<file path="config.mk">
export PLATFORM = asap7
export DESIGN_NAME = dgain_agc_ctrl
export DESIGN_NICKNAME = d
export VERILOG_FILES = /design/src/rtl/dgain_pkg.sv /design/src/rtl/lead_one_enc48.sv /design/src/rtl/dgain_agc_ctrl.sv
export SDC_FILE = /design/constraint.sdc
export NUM_CORES = 1
export LEC_CHECK = 0
export BUFFER_PORTS_ARGS = -buffer_cell BUFx3_ASAP7_75t_R
export CAP_MARGIN = 20
export CORE_UTILIZATION = 58
export CORNER = TC
export DETAILED_ROUTE_END_ITERATION = 7
export PLACE_DENSITY = 0.82
export SLEW_MARGIN = 20
export SYNTH_ARGS = -nofsm -noshare
export SYNTH_HDL_FRONTEND = slang
export SYNTH_SLANG_ARGS = --single-unit
</file>
<file path="constraint.sdc">
# times in ps, capacitances in fF
create_clock -name clk -period 500 [get_ports clk]
set_clock_uncertainty 10 [all_clocks]
set_input_delay 0 -clock clk [delete_from_list [all_inputs] [get_ports clk]]
set_output_delay 0 -clock clk [all_outputs]
set_load 5 [all_outputs]
</file>
<file path="src/rtl/dgain_pkg.sv">
// Shared definitions for the digital-gain AGC controller: widths, the
// frame-evaluation state encoding and the coefficient clip helper.
package dgain_pkg;

    localparam int DATA_W  = 48;
    localparam int OUT_W   = 16;
    localparam int COEFF_W = 6;

    typedef enum logic [1:0] {
        IDLE   = 2'd0,
        MAG    = 2'd1,
        ENC    = 2'd2,
        DECIDE = 2'd3
    } state_e;

    // Clamp a signed candidate offset into [0, cmax].
    function automatic logic [COEFF_W-1:0] clip_coeff(
        input logic signed [7:0] raw,
        input logic signed [7:0] cmax
    );
        logic [COEFF_W-1:0] res;
        if (raw < 8'sd0) begin
            res = {COEFF_W{1'b0}};
        end else if (raw > cmax) begin
            res = cmax[COEFF_W-1:0];
        end else begin
            res = raw[COEFF_W-1:0];
        end
        return res;
    endfunction

endpackage

</file>
<file path="src/rtl/lead_one_enc48.sv">
// Registered leading-one encoder over a 47-bit magnitude. Output w is the
// index of the highest set bit plus one, or 0 for an all-zero magnitude.
// The register only loads when en is high, so a discarded evaluation leaves
// the previously reported width in place.
module lead_one_enc48
    import dgain_pkg::*;
(
    input  logic        clk,
    input  logic        rst,
    input  logic        en,
    input  logic [46:0] mag,
    output logic [5:0]  w
);

    logic [5:0] w_s;

    // Priority scan from LSB upward; the last set bit seen wins.
    always_comb begin
        w_s = 6'd0;
        for (int i = 0; i < 47; i++) begin
            w_s = mag[i] ? 6'(i + 1) : w_s;
        end
    end

    // ENC-stage register holding the encoded width.
    always_ff @(posedge clk) begin
        if (rst) begin
            w <= 6'd0;
        end else if (en) begin
            w <= w_s;
        end
    end

endmodule

</file>
<file path="src/rtl/dgain_agc_ctrl.sv">
// Frame-rate automatic gain controller for the 48-bit to 16-bit gain stage.
// Each ms_in strobe launches a 3-stage evaluation (MAG, ENC, DECIDE) of the
// frame peak and produces the bit-select offset scaled_coeff.
// Optional feature macro: DGAIN_AGC_DECAY_EN (when defined, a lower
// coefficient is only applied after DECAY_FRAMES consecutive lower frames;
// when undefined, every automatic decision is applied immediately).
module dgain_agc_ctrl
    import dgain_pkg::*;
#(
    parameter int HEADROOM     = 1,
    parameter int COEFF_MAX    = 32,
    parameter int DECAY_FRAMES = 4
) (
    input  logic                clk,
    input  logic                rst,
    input  logic                ms_in,
    input  logic [DATA_W-1:0]   max_in,
    input  logic                manual_en,
    input  logic [COEFF_W-1:0]  manual_coeff,
    output logic [OUT_W-1:0]    scaled_coeff,
    output logic                coeff_upd,
    output logic                busy,
    output logic [5:0]          peak_width
);

    state_e              state_r;
    state_e              state_s;
    logic [DATA_W-1:0]   cap_r;
    logic [DATA_W-2:0]   mag_r;
    logic [5:0]          peak_w_s;
    logic [COEFF_W-1:0]  coeff_r;
    logic [COEFF_W-1:0]  coeff_s;
    logic                upd_r;
    logic                upd_s;
    logic                busy_r;
    logic                enc_en_s;
    logic                decide_s;
    logic signed [7:0]   raw_s;
    logic [COEFF_W-1:0]  new_s;
    logic [COEFF_W-1:0]  man_clip_s;
    logic                decay_write_s;

    // A strobe mid-evaluation aborts it, so every stage load is qualified
    // with !ms_in.
    assign enc_en_s = (state_r == ENC) && !ms_in;
    assign decide_s = (state_r == DECIDE) && !ms_in;

    // Candidate offset: w + 1 + HEADROOM - OUT_W, evaluated signed.
    assign raw_s      = $signed({2'b00, peak_w_s}) + $signed(8'(HEADROOM + 1 - OUT_W));
    assign new_s      = clip_coeff(raw_s, 8'(COEFF_MAX));
    assign man_clip_s = clip_coeff($signed({2'b00, manual_coeff}), 8'(COEFF_MAX));

    // Next-state logic: strobe always restarts at MAG, otherwise walk the pipe.
    always_comb begin
        state_s = state_r;
        if (ms_in) begin
            state_s = MAG;
        end else begin
            case (state_r)
                IDLE:    state_s = IDLE;
                MAG:     state_s = ENC;
                ENC:     state_s = DECIDE;
                DECIDE:  state_s = IDLE;
                default: state_s = IDLE;
            endcase
        end
    end

    // State register and registered busy flag.
    always_ff @(posedge clk) begin
        if (rst) begin
            state_r <= IDLE;
            busy_r  <= 1'b0;
        end else begin
            state_r <= state_s;
            busy_r  <= (state_s != IDLE);
        end
    end

    // Peak capture on every strobe (including an aborting one).
    always_ff @(posedge clk) begin
        if (rst) begin
            cap_r <= {DATA_W{1'b0}};
        end else if (ms_in) begin
            cap_r <= max_in;
        end
    end

    // MAG stage: one's-complement magnitude so -2^47 cannot overflow.
    always_ff @(posedge clk) begin
        if (rst) begin
            mag_r <= {(DATA_W-1){1'b0}};
        end else if ((state_r == MAG) && !ms_in) begin
            mag_r <= cap_r[DATA_W-1] ? ~cap_r[DATA_W-2:0] : cap_r[DATA_W-2:0];
        end
    end

    lead_one_enc48 u_enc (
        .clk (clk),
        .rst (rst),
        .en  (enc_en_s),
        .mag (mag_r),
        .w   (peak_w_s)
    );

`ifdef DGAIN_AGC_DECAY_EN
    logic [3:0] cnt_r;
    logic [3:0] cnt_inc_s;

    // Saturating count of consecutive lower frames, including this one.
    always_comb begin
        cnt_inc_s     = (cnt_r == 4'd15) ? 4'd15 : (cnt_r + 4'd1);
        decay_write_s = (cnt_inc_s >= 4'(DECAY_FRAMES));
    end

    // Decay counter: cleared on any write, advanced on a decay hold.
    always_ff @(posedge clk) begin
        if (rst) begin
            cnt_r <= 4'd0;
        end else if (decide_s) begin
            if (manual_en || (new_s >= coeff_r) || decay_write_s) begin
                cnt_r <= 4'd0;
            end else begin
                cnt_r <= cnt_inc_s;
            end
        end
    end
`else
    assign decay_write_s = 1'b1;
`endif

    // DECIDE: manual override, attack, or (possibly deferred) decay.
    always_comb begin
        coeff_s = coeff_r;
        upd_s   = 1'b0;
        if (decide_s) begin
            if (manual_en) begin
                coeff_s = man_clip_s;
                upd_s   = 1'b1;
            end else if ((new_s >= coeff_r) || decay_write_s) begin
                coeff_s = new_s;
                upd_s   = 1'b1;
            end else begin
                coeff_s = coeff_r;
                upd_s   = 1'b0;
            end
        end else begin
            coeff_s = coeff_r;
            upd_s   = 1'b0;
        end
    end

    // Output coefficient and update pulse registers.
    always_ff @(posedge clk) begin
        if (rst) begin
            coeff_r <= {COEFF_W{1'b0}};
            upd_r   <= 1'b0;
        end else begin
            coeff_r <= coeff_s;
            upd_r   <= upd_s;
        end
    end

    assign scaled_coeff = {{(OUT_W-COEFF_W){1'b0}}, coeff_r};
    assign coeff_upd    = upd_r;
    assign busy         = busy_r;
    assign peak_width   = peak_w_s;

endmodule

</file>
After elaboration in Yosys (flattened, before gate mapping)
Index checks and enable logic that the tools add are counted.
{"block": "totals", "ff_bits": 111, "latchBits": 0, "mem_bits_rw": 0, "romBits": 0, "input_bits": 58, "output_inout_bits": 24, "elab_cells": 77, "mem_count": 0}
{"block": "op_classes", "addsub": 1, "multipliers": 0, "div_mod_pow": 0, "n_lt_le_gt_ge": 3, "n_eq_ne": 3, "shifts": 0, "n_mux": 55, "bitwise": 1, "n_reduce_logical": 7}
{"operator": "$mux W6", "count": 50}
{"operator": "$mux W47", "count": 1}
{"operator": "$not A47 Y47", "count": 1}
{"operator": "$add A7 B5 Y8 const B", "count": 1}
{"operator": "$gt A8 B7 Y1 const B", "count": 1}
{"operator": "$lt A8 B1 Y1 const B", "count": 1}
{"operator": "$gt A6 B6 Y1 const B", "count": 1}
{"operator": "$pmux W2 S3", "count": 1}
{"operator": "$eq A2 B2 Y1 const B", "count": 2}
{"operator": "$logic_and A1 B1 Y1", "count": 3}
{"operator": "$eq A2 B1 Y1 const B", "count": 1}
{"operator": "$logic_not A2 Y1", "count": 1}
{"operator": "$mux W1", "count": 2}
{"operator": "$mux W2", "count": 1}
{"operator": "$reduce_bool A2 Y1", "count": 1}
{"operator": "$reduce_or A2 Y1", "count": 1}
{"operator": "$logic_not A1 Y1", "count": 1}

Depth between registers and ports, before layout
Gate-level depths: netlist (run 1).
{"block": "depth", "word_depth": 47, "ltp_mapped": 10, "ltp_nobuf": 10}

By module
Synthesis (run 1) repeated with hierarchy kept, for this count alone.
{"block": "hier_totals", "hier_cells": 626, "area_unflattened_um2": 81.910}
{"mod": "dgain_agc_ctrl", "instances": 1, "cells_each": 493, "area_per_inst_um2": 69.663, "seq_area_each_um2": 30.618}
{"mod": "lead_one_enc48", "instances": 1, "cells_each": 133, "area_per_inst_um2": 12.247, "seq_area_each_um2": 1.750}

Worst setup path after synthesis (run 1)
Ideal clock, no wire load.
{"block": "synth_path", "path_kind": "register to register", "start": "register mag_r[2]", "end": "register u_enc.w[1]", "setup_time_ps": 20.3, "t_arrival_ps": 333.3, "required_time_ps": 469.7, "setup_slack_ps": 136.4, "stages_incl_launch_ff": 11, "synth_period_minus_slack_ps": 363.6, "path_cell_list": "DFFHQNx1 AND2x4 OA211x2 OA211x2 OA211x2 OA211x2 OA211x2 OA21x2 OA211x2 OAI21x1 AO32x2"}
{"block": "synth_via", "elab_chain_len": 45}
{"element": "from (decl)", "line": "dgain_agc_ctrl.sv:29", "rtl": "logic [DATA_W-2:0] mag_r;"}
{"element": "from (signal assigned)", "line": "dgain_agc_ctrl.sv:92", "rtl": "mag_r <= {(DATA_W-1){1'b0}};"}
{"element": "from (signal assigned)", "line": "dgain_agc_ctrl.sv:94", "rtl": "mag_r <= cap_r[DATA_W-1] ? ~cap_r[DATA_W-2:0] : cap_r[DATA_W-2:0];"}
{"element": "$mux W6 (45 in series)", "line": "lead_one_enc48.sv:21", "rtl": "w_s = mag[i] ? 6'(i + 1) : w_s;"}
{"element": "to (signal assigned)", "line": "lead_one_enc48.sv:30", "rtl": "w <= w_s;"}
{"element": "to (decl)", "line": "lead_one_enc48.sv:12", "rtl": "output logic [5:0] w"}
No other way between the ends.
A chain may end at the register's enable or synchronous reset.

Final worst setup path (run 1)
Ends and elaborated chain as after synthesis.

==> flow_summary.yaml, run 1 <==
worst_setup_path:
  critical_path_class: "flop to flop"
  setup.worst_path.start_class: "flop"
  path_cells: "AND2x4 -> OA211x2 -> OA211x2 -> OA211x2 -> OA211x2 -> OA211x2 -> OA21x2 -> OA211x2 -> OAI21x1 -> AO32x2"
  critPathMostFrequentCell: "OA211x2"
  reg2reg_to: "u_enc.w[1]"
  cp.required_ps: 546
  cp.arrival_ps: 419
  reg2reg_setup_slack_ps: 127
  worstPathMaxFanout: 3
  endpoint_kind: "flop"
  critical_path.max_stage_delay_ps: 69
  r2r_start: "mag_r[2]"
  cp_slowest_cell: "DFFHQNx1"
  worstRegToRegCells: 10
global_routing:
  grt_pass1_wl_um: 2380
  grt_pass1_vias: 5603
  grt_max_degree: 61
  track_usage: 0.0976
  overflow: 0
timing:
  rsz0062_at_grt: "false"
  hold_viol: 0
  fin_setup_tns_ps: 0
  tightest_slew_ps: 183
  maxSlewViolCount: 0
  relSlewSlack: 0.429
  clock.fmax_ghz: 2.68
  setup_viol: 0
  hold_ws_ps: 5.79
  min_period_ps: 373
  finalCritPeriodShare: 0.746
drt:
  vias: 6141
  wire_per_inst_um: 1.73
  firstDrtPassIters: 4
  wl_um: 1600
  post-route-drc-count: 0
  viasPerCell: 6.65
  final_antenna_net_count: 0
  drtIter0Drc: 177
place:
  gp_congestion: 0.548
  portBuffers: 71
  place_hpwl_um: 877
flow_run:
  cap_violations: 0
die:
  start_util: 0.595
  num_rows: 42
  dieArea_um2: 185
  boundaryPins: 82
  core_area_um2: 131
  die_h_um: 13.6
  fp.dieW_um: 13.6
outcome:
  status: "completed"
hold_path:
  hold_path_end: "coeff_r[0]"
  min-delay-start: "manual_en"
  hold_depth: 5
  min_path_type: "input pin to flop"
logic_synthesis:
  synthSimpleGateAreaFrac: 0.177
  async_reset_ff_frac: 0
  synth_xor_xnor_area_share: 0.103
  synth_comb_area_leader: "compound AO/OA/AOI/OAI gates"
  yosys_warnings: 1
  synth_cell_types: 23
  synth_compound_area_frac: 0.233
  synth-seq-cells: 111
  ys_seq_area_frac: 0.415
  syn-instance-count: 567
  synth.avg_cell_area_um2: 0.138
  synth-main-ff-cell: "DFFHQNx1"
  synth_fa_ha_area_frac: 0
  syn_area_um2: 78.0
layout:
  final_common_cell: "BUFx2"
  antenna_cells: 0
  n_fill_cell: 542
  drive_above_1_share: 0.586
  area_growth_pct: 31.6
  layout_common_cells: "221 x BUFx2, 115 x OA211x2, 113 x NAND2x1"
  layout.nets: 893
clock_network:
  cts_tree: "built"
  cts_buffers: 9
  htree_levels: 3
  postCtsHoldBufs: 142
  cts_resized: 0
  clockBufferDepth: 2
  clock_sinks: 111
  path_clk_slew_ps: 32
  cts_root_buffer: "BUFx4"
  clock_latency_ps: 68
  cts_setup_buffers: 0
pwr:
  power_leakage_nw: 91.6
  peakVddDrop_mv: 2.55
  p_int_mw: 0.446
  p_clk_frac: 0.268
  p_per_area_nw_per_um2: 5950
  p_switching_mw: 0.165
  p_seq_frac: 0.486
  power_frac_comb: 0.246
  swShare: 0.269
[synthesized netlist by cell type (6+ instances only)]
| library cell | count | area (µm²) |
|---|---|---|
| AND4x1 | 15 | 1.53 |
| AO21x1 | 9 | 0.787 |
| AND3x1 | 9 | 0.787 |
| BUFx2 | 50 | 3.65 |
| OA21x2 | 6 | 0.612 |
| OAI21x1 | 13 | 1.52 |
| OA211x2 | 115 | 13.4 |
| NAND2x1 | 113 | 9.89 |
| AO221x1 | 6 | 0.875 |
| INVx1 | 45 | 1.97 |
| DFFHQNx1 | 111 | 32.4 |
| XOR2x2 | 49 | 7.86 |
[through the flow]
step                cell area (µm²)  setup WS [ps]  power [mW]  utilization  instances
finish                          103            127       0.611        0.784        924
global route                    103            119       0.627        0.784        924
CTS                            96.9            127       0.599        0.740        845
detailed placement             84.4            129       0.425        0.644        687
global placement               83.9            129       0.423        0.640        685
floorplan                      78.4            136       0.407            -        576
[per-layer routing]
layer	part of all wire	routed length, µm	track usage
M2	0.34	548	0.202
M3	0.54	873	0.211
M4	0.079	126	0.0319
M5	0.034	54	0.0287
M6	0	0	0
M7	0	0	0
[flip-flops by register name, summed over array words and instances (netlist names)]
register	count
cap_r	48
mag_r	47
coeff_r	6
u_enc.w	6
state_r	2
busy	1
coeff_upd	1
[final cells by class]
class                      instances  area [µm²]  share of cell area
multi-input combinational        360        40.0               0.390
sequential                       111        32.4               0.315
timing repair buffer             298        23.3               0.226
tap                               84        2.45              0.0239
inverter                          45        2.01              0.0196
clock buffer                      12        1.76              0.0172
tie                               10       0.437             0.00426
clock inverter                     4       0.379             0.00369
[kinds of logic (layout without fill, tap and decap cells)]
kind of cell	after synthesis	after routing
AND/OR/NAND/NOR	153	153
AO/OA/AOI/OAI	157	157
other	1	10
XOR/XNOR	50	50
buffers and inverters	95	359
flip-flops	111	111
[power groups by stage]
| stage | Combinational (mW) | Sequential, mW | Clock [mW] |
|---|---|---|---|
| 5_1_grt | 0.157 | 0.298 | 0.171 |
| 2_1_floorplan | 0.103 | 0.304 | 0 |
| 3_3_place_gp | 0.115 | 0.307 | 0 |
| 6_report | 0.150 | 0.297 | 0.164 |
| 3_5_place_dp | 0.117 | 0.308 | 0 |
| 4_1_cts | 0.138 | 0.297 | 0.164 |
[worst max-delay path: cells and delay by family, from the launching register on]
kind,cells,cell delay [ps]
AND/OR/NAND/NOR,1,27
AO/OA/AOI/OAI,9,255
flip-flops,1,69
[worst max-delay path by stage]
stage / end / cells after the start / from / slack, ps
after global placement: u_enc.w[1] / 10 / mag_r[2] / 129
after global routing: u_enc.w[1] / 10 / mag_r[2] / 119
final: u_enc.w[1] / 10 / mag_r[2] / 127
after detailed placement: u_enc.w[1] / 10 / mag_r[2] / 129
after floorplan: u_enc.w[1] / 10 / mag_r[2] / 136
after CTS: u_enc.w[1] / 10 / mag_r[2] / 127
Power figures use the tool's default switching activity.
==> inputs of run 2 (changes only) <==
Settings changed: ABC_AREA set to 1, CORE_UTILIZATION 58 to 53, PLACE_DENSITY 0.82 to 0.79.
Clock period 500 ps to 320 ps, I/O delays scaled along.
==> run 2 against run 1 <==
The flow now finishes with violations (setup timing). Register-to-register slack worse by 190 ps. Combinational power up 67%. Worst hold slack got worse by 3.4 ps. Sequential power grew 53%. Critical path type unchanged. Critical endpoint unchanged. Largest power group unchanged.
==> flow_summary.yaml, run 2 <==
clock_network:
  clockBufferDepth: 2
  cts_root_buffer: "BUFx4"
  clock_sinks: 111
  path_clk_slew_ps: 31
  clock_latency_ps: 69
  cts_buffers: 9
  htree_levels: 3
  cts_tree: "built"
drt:
  drtIter0Drc: 144
  firstDrtPassIters: 4
  wl_um: 1640
  post-route-drc-count: 0
  viasPerCell: 6.25
  final_antenna_net_count: 0
  wire_per_inst_um: 1.68
  vias: 6094
layout:
  largest_reg_flops: 48
  final_cell_area_um2: 106
  drive_above_1_share: 0.561
  n_fill_cell: 625
  largest-register: "cap_r"
  final_cells: 975
  area_growth_pct: 33.3
  reg_top3: "cap_r x48, mag_r x47"
  antenna_cells: 0
  layout.nets: 940
  final_common_cell: "BUFx2"
  layout_common_cells: "223 x BUFx2, 110 x DFFHQNx1, 94 x BUFx3"
place:
  gp_congestion: 0.555
  portBuffers: 71
  dp_cells: 737
  place_area_um2: 87.7
  place_hpwl_um: 915
worst_setup_path:
  critical_path_class: "flop to flop"
  r2r_start: "mag_r[5]"
  reg2reg_to: "u_enc.w[1]"
  endpoint_kind: "flop"
  reg2reg_setup_slack_ps: -63
  cp.required_ps: 365
  crit_start: "mag_r[5]"
  setup.worst_path.start_class: "flop"
  critical_path.max_stage_delay_ps: 71
  worstPathMaxFanout: 3
  cp_slowest_cell: "DFFHQNx1"
  cp.arrival_ps: 428
  path_cells: "NAND2x2 -> NOR2x2 -> INVx2 -> AO21x1 -> AND3x1 -> OA21x2 -> OA211x2 -> OA211x2 -> OA211x2 -> OAI21x1 -> AOI21x1 -> OAI21x1 -> AOI21x1 -> OAI21x1 -> NAND2x1 -> AOI21x1"
  worstRegToRegCells: 16
die:
  boundaryPins: 82
  dieArea_um2: 202
  core_area_um2: 144
  die_h_um: 14.2
  num_rows: 44
  start_util: 0.549
  fp.dieW_um: 14.2
timing:
  min_period_ps: 383
  relSlewSlack: 0.563
  clock.fmax_ghz: 2.61
  maxSlewViolCount: 0
  rsz0062_at_grt: "true"
  setup_ws_ps: -63.0
  fin_setup_tns_ps: -118
  finalCritPeriodShare: 1.20
  hold_viol: 0
  tightest_slew_ps: 140
  setup_viol: 2
hold_path:
  min_path_type: "input pin to flop"
  min-delay-start: "manual_en"
  hold_path_end: "coeff_r[1]"
  hold_depth: 6
logic_synthesis:
  synth_top_area_cell: "DFFHQNx1"
  syn_area_um2: 79.2
  yosys_warnings: 1
  synth_common_cells: "111 x DFFHQNx1, 66 x NAND2x1, 57 x OA211x2"
  synth-main-ff-cell: "DFFHQNx1"
  synth_cell_types: 26
  yosysTopAreaCellShare: 0.409
  yosysMostFrequentCell: "DFFHQNx1"
  synth_area_leaders: "DFFHQNx1 41%, OA211x2 8.4%, NAND2x1 7.3%"
  synth-seq-cells: 111
  syn-instance-count: 589
  async_reset_ff_frac: 0
  synth.avg_cell_area_um2: 0.134
  ys_seq_area_frac: 0.409
pwr:
  power_frac_comb: 0.270
  p_clk_frac: 0.239
  p_per_area_nw_per_um2: 8770
  p_switching_mw: 0.256
  peakVddDrop_mv: 2.86
  swShare: 0.276
  power_leakage_nw: 96.6
  p_int_mw: 0.670
  power_mw: 0.926
  p_seq_frac: 0.491
flow_run:
  cap_violations: 0
global_routing:
  grt_pass1_vias: 5741
  track_usage: 0.0947
  overflow: 0
  grt_pass1_wl_um: 2500
  grt_max_degree: 67
outcome:
  status: "finished with violations"
  violations: "setup timing"
run 2: per-layer routing:
layer	wire length (µm)	global-route usage	part of all wire
M3	886	0.208	0.54
M7	0	0	0
M6	0	0	0
M4	108	0.0253	0.066
M2	571	0.191	0.35
M5	70	0.0339	0.043
run 2: cell type report:
class,count,area (µm²),area share
clock buffers,15,1.62,0.0153
clock inverters,1,0.102,0.000967
inverters,50,2.25,0.0213
multi-input cells,380,41.2,0.390
flip-flops and latches,111,32.4,0.307
well taps,88,2.57,0.0243
tie cells,10,0.437,0.00414
repair buffers,320,25.1,0.237
run 2: cells by family (layout without fill, tap and decap cells):
group	after synthesis	in the layout	share of synthesized area
other	1	10	0.000552
XOR/XNOR	47	47	0.0952
flip-flops	111	111	0.409
AO/OA/AOI/OAI	184	184	0.257
buffers and inverters	97	386	0.0710
AND/OR/NAND/NOR	149	149	0.167
run 2: critical path, delay by kind of cell (launching register included):
family          cells  cell delay [ps]
compound gates     11              220
simple gates        4               60
flops               1               71
buf+inv             1                7
run 2: power groups by stage:
stage          combinational [mW]  sequential, mW  clock (mW)
6_report                    0.250           0.455       0.222
5_1_grt                     0.260           0.456       0.234
4_1_cts                     0.232           0.454       0.221
3_5_place_dp                0.199           0.472           0
3_3_place_gp                0.197           0.471           0
2_1_floorplan               0.168           0.470           0
run 2: metrics by stage:
step           setup WS, ps   util  hold slack, ps
3_3_place_gp          -51.7  0.607            18.7
5_1_grt               -71.8  0.732           0.899
2_1_floorplan         -47.9      -            1.90
3_5_place_dp          -57.6  0.607            19.6
6_report              -63.0  0.732            2.37
4_1_cts               -59.1  0.698           -51.7
run 2: what timing repair did:
action,in CTS,in global routing
setup buffers,1,0
pin swaps,0,0
endpoints found under the setup margin,2,2
hold endpoints to repair,83,82
hold buffers,154,67
gates resized for setup,0,0
run 2: worst max path at each step:
stage          slack [ps]          to
4_1_cts               -59  u_enc.w[1]
2_1_floorplan         -48  u_enc.w[1]
3_3_place_gp          -52  u_enc.w[1]
3_5_place_dp          -58  u_enc.w[1]
6_report              -63  u_enc.w[1]
5_1_grt               -72  u_enc.w[0]
==> inputs of run 3 (changes only) <==
Settings changed: ABC_CLOCK_PERIOD_IN_PS set to 320, PLACE_DENSITY 0.79 to 0.78, SYNTH_HIERARCHICAL set to 1, SYNTH_MINIMUM_KEEP_SIZE set to 0.
==> run 3 against run 2 <==
Synthesized cell count is 13% higher. Synthesized area grew 6.7%. First-iteration DRC count is 9.0% lower. Core utilization shrank 2.1 points. Non-clock buffer count up 8. Routed wire length down 4.4%. Clock power grew 3%. The flow still finishes with violations (setup timing). Largest cell class unchanged. Register-to-register slack better by 16 ps.
==> flow_summary.yaml, run 3 <==
outcome:
  status: "finished with violations"
  violations: "setup timing"
place:
  gp_congestion: 0.541
  dp_slack_ps: -47.5
  portBuffers: 71
  place_area_um2: 92.6
  place_hpwl_um: 941
worst_setup_path:
  endpoint_kind: "flop"
  cp.arrival_ps: 412
  setup.worst_path.start_class: "flop"
  worstPathMaxFanout: 2
  critical_path_class: "flop to flop"
  cp.required_ps: 365
layout:
  reg_top3: "cap_r x48, mag_r x47"
  seqCellArea_um2: 32.4
  multi_input_area_um2: 43.1
  area_growth_pct: 31.5
  final_common_cell: "BUFx2"
  n_fill_cell: 705
  largest_reg_flops: 48
  layout.nets: 1021
  layout_common_cells: "224 x BUFx2, 110 x DFFHQNx1, 97 x BUFx3"
  largest-register: "cap_r"
  antenna_cells: 0
  finalCoreUtilization: 0.711
  drive_above_1_share: 0.552
  final_cell_area_um2: 111
drt:
  final_antenna_net_count: 0
  wire_per_inst_um: 1.48
  m4_length_um: 92
  vias: 6329
  drtIter0Drc: 131
  top_layer: "M5"
  wl_um: 1560
  wl_m3_um: 834
  firstDrtPassIters: 3
  viasPerCell: 5.97
  post-route-drc-count: 0
  m2_length_um: 579
clock_network:
  cts_buffers: 9
  cts_tree: "built"
  cts_root_buffer: "BUFx4"
  htree_levels: 3
  clockBufferDepth: 2
  path_clk_slew_ps: 29
  clock_sinks: 111
  clock_latency_ps: 68
logic_synthesis:
  synth_compound_area_frac: 0.237
  synthSimpleGateAreaFrac: 0.183
  synth-main-ff-cell: "DFFHQNx1"
  syn_area_um2: 84.5
  synth.avg_cell_area_um2: 0.127
  yosysTopAreaCellShare: 0.383
  synth_fa_ha_area_frac: 0
  synth_area_leaders: "DFFHQNx1 38%, OA211x2 8.1%, NAND2x1 7.6%"
  async_reset_ff_frac: 0
  synth_cell_types: 30
  yosysMostFrequentCell: "DFFHQNx1"
  synth_top_area_cell: "DFFHQNx1"
  synth_comb_area_leader: "compound AO/OA/AOI/OAI gates"
  yosys_warnings: 33
  synth-seq-cells: 111
  ys_seq_area_frac: 0.383
  synth_common_cells: "111 x DFFHQNx1, 92 x INVx1, 73 x NAND2x1"
  synth_xor_xnor_area_share: 0.0892
  syn-instance-count: 665
timing:
  min_period_ps: 367
  maxSlewViolCount: 0
  tightest_slew_ps: 171
  clock.fmax_ghz: 2.72
  rsz0062_at_grt: "true"
  hold_ws_ps: 4.26
  finalCritPeriodShare: 1.15
  setup_viol: 2
  setup_ws_ps: -47.2
  relSlewSlack: 0.465
  hold_viol: 0
die:
  start_util: 0.541
  die_h_um: 14.6
  fp.dieW_um: 14.6
  boundaryPins: 82
  dieArea_um2: 214
  num_rows: 46
  core_area_um2: 156
global_routing:
  grt_pass1_vias: 6032
  overflow: 0
  track_usage: 0.0876
  grt_max_degree: 77
  grt_pass1_wl_um: 2510
hold_path:
  min_path_type: "input pin to flop"
pwr:
  peakVddDrop_mv: 2.89
  p_per_area_nw_per_um2: 8430
  power_leakage_nw: 105
flow_run:
  cap_violations: 0
-- run 3: cell types whose count changed after synthesis, moves of 7 or more --
cell | previous run | this run
INVx1 | 49 | 92
AOI21x1 | 41 | 30
XOR2x2 | 26 | 38
AO21x1 | 47 | 35
OA21x2 | 18 | 37
AND3x1 | 15 | 3
NAND2x1 | 66 | 73
XNOR2x2 | 21 | 9
NOR2x1 | 22 | 47
-- run 3: stage by stage --
step / std cells / power, mW / TNS, ps
2_1_floorplan: 674 / 0.645 / -33.4
3_3_place_gp: 817 / 0.673 / -57.6
3_5_place_dp: 817 / 0.675 / -66.9
4_1_cts: 1002 / 0.923 / -69.1
5_1_grt: 1060 / 0.962 / -105
6_report: 1060 / 0.937 / -76.1
-- run 3: final timing paths --
kind         startpoint         end  slack (ps)  depth (start not counted)
max reg2reg    mag_r[1]  u_enc/w[0]         -47                         22
max            mag_r[1]  u_enc/w[0]         -47                         22
min          max_in[36]   cap_r[36]           4                          5
min reg2reg  u_enc/w[2]  u_enc/w[2]          50                          1
-- run 3: final cells by class --
class / count / area share
tie: 10 / 0.00394
tap: 92 / 0.0242
multi-input combinational: 401 / 0.388
clock inverter: 1 / 0.000656
sequential: 111 / 0.292
timing repair buffer: 328 / 0.234
inverter: 102 / 0.0423
clock buffer: 15 / 0.0158
-- run 3: cells by family (layout without fill, tap and decap cells) --
family                    after synthesis  in the layout
AOI/OAI and AO/OA                     183            183
buffers and inverters                 152            446
xor gates and xnor gates               47             47
and+or+nand+nor                       171            171
DFF                                   111            111
other                                   1             10
-- run 3: routing by layer --
layer  up-vias  global-route usage
M7           -                   0
M6           0                   0
M5           0              0.0363
M4          58              0.0205
M3         248               0.188
M2        3318               0.180
M1        2705                   -
-- run 3: repair_timing --
item                                   4_1_cts  5_1_grt
endpoints found under the hold margin       64       55
hold buffers                               168       55
gates resized for setup                      1        0
pin swaps                                    4        6
setup endpoints to repair                    2        2
setup buffers                                1        4
-- run 3: power breakdown --
part	internal (mW)	switching (mW)
registers	0.433	0.0163
logic	0.151	0.108
clock network	0.0984	0.129
-- run 3: worst max-delay path, stage by stage, from the launching register on --
cell and delay [ps]:
DFFHQNx1 59, INVx1 14, INVx1 13, NAND2x1 11
AOI21x1 14, OAI21x1 12, AOI21x1 15, OAI21x1 12
AOI21x1 14, OAI21x1 12, AOI21x1 14, OAI21x1 12
AOI21x1 14, OAI21x1 12, AOI21x1 13, OAI21x1 12
AOI21x1 14, OAI21x1 12, AOI21x1 14, OAI21x1 12
AOI21x1 14, OAI21x1 12, AOI21x1 12
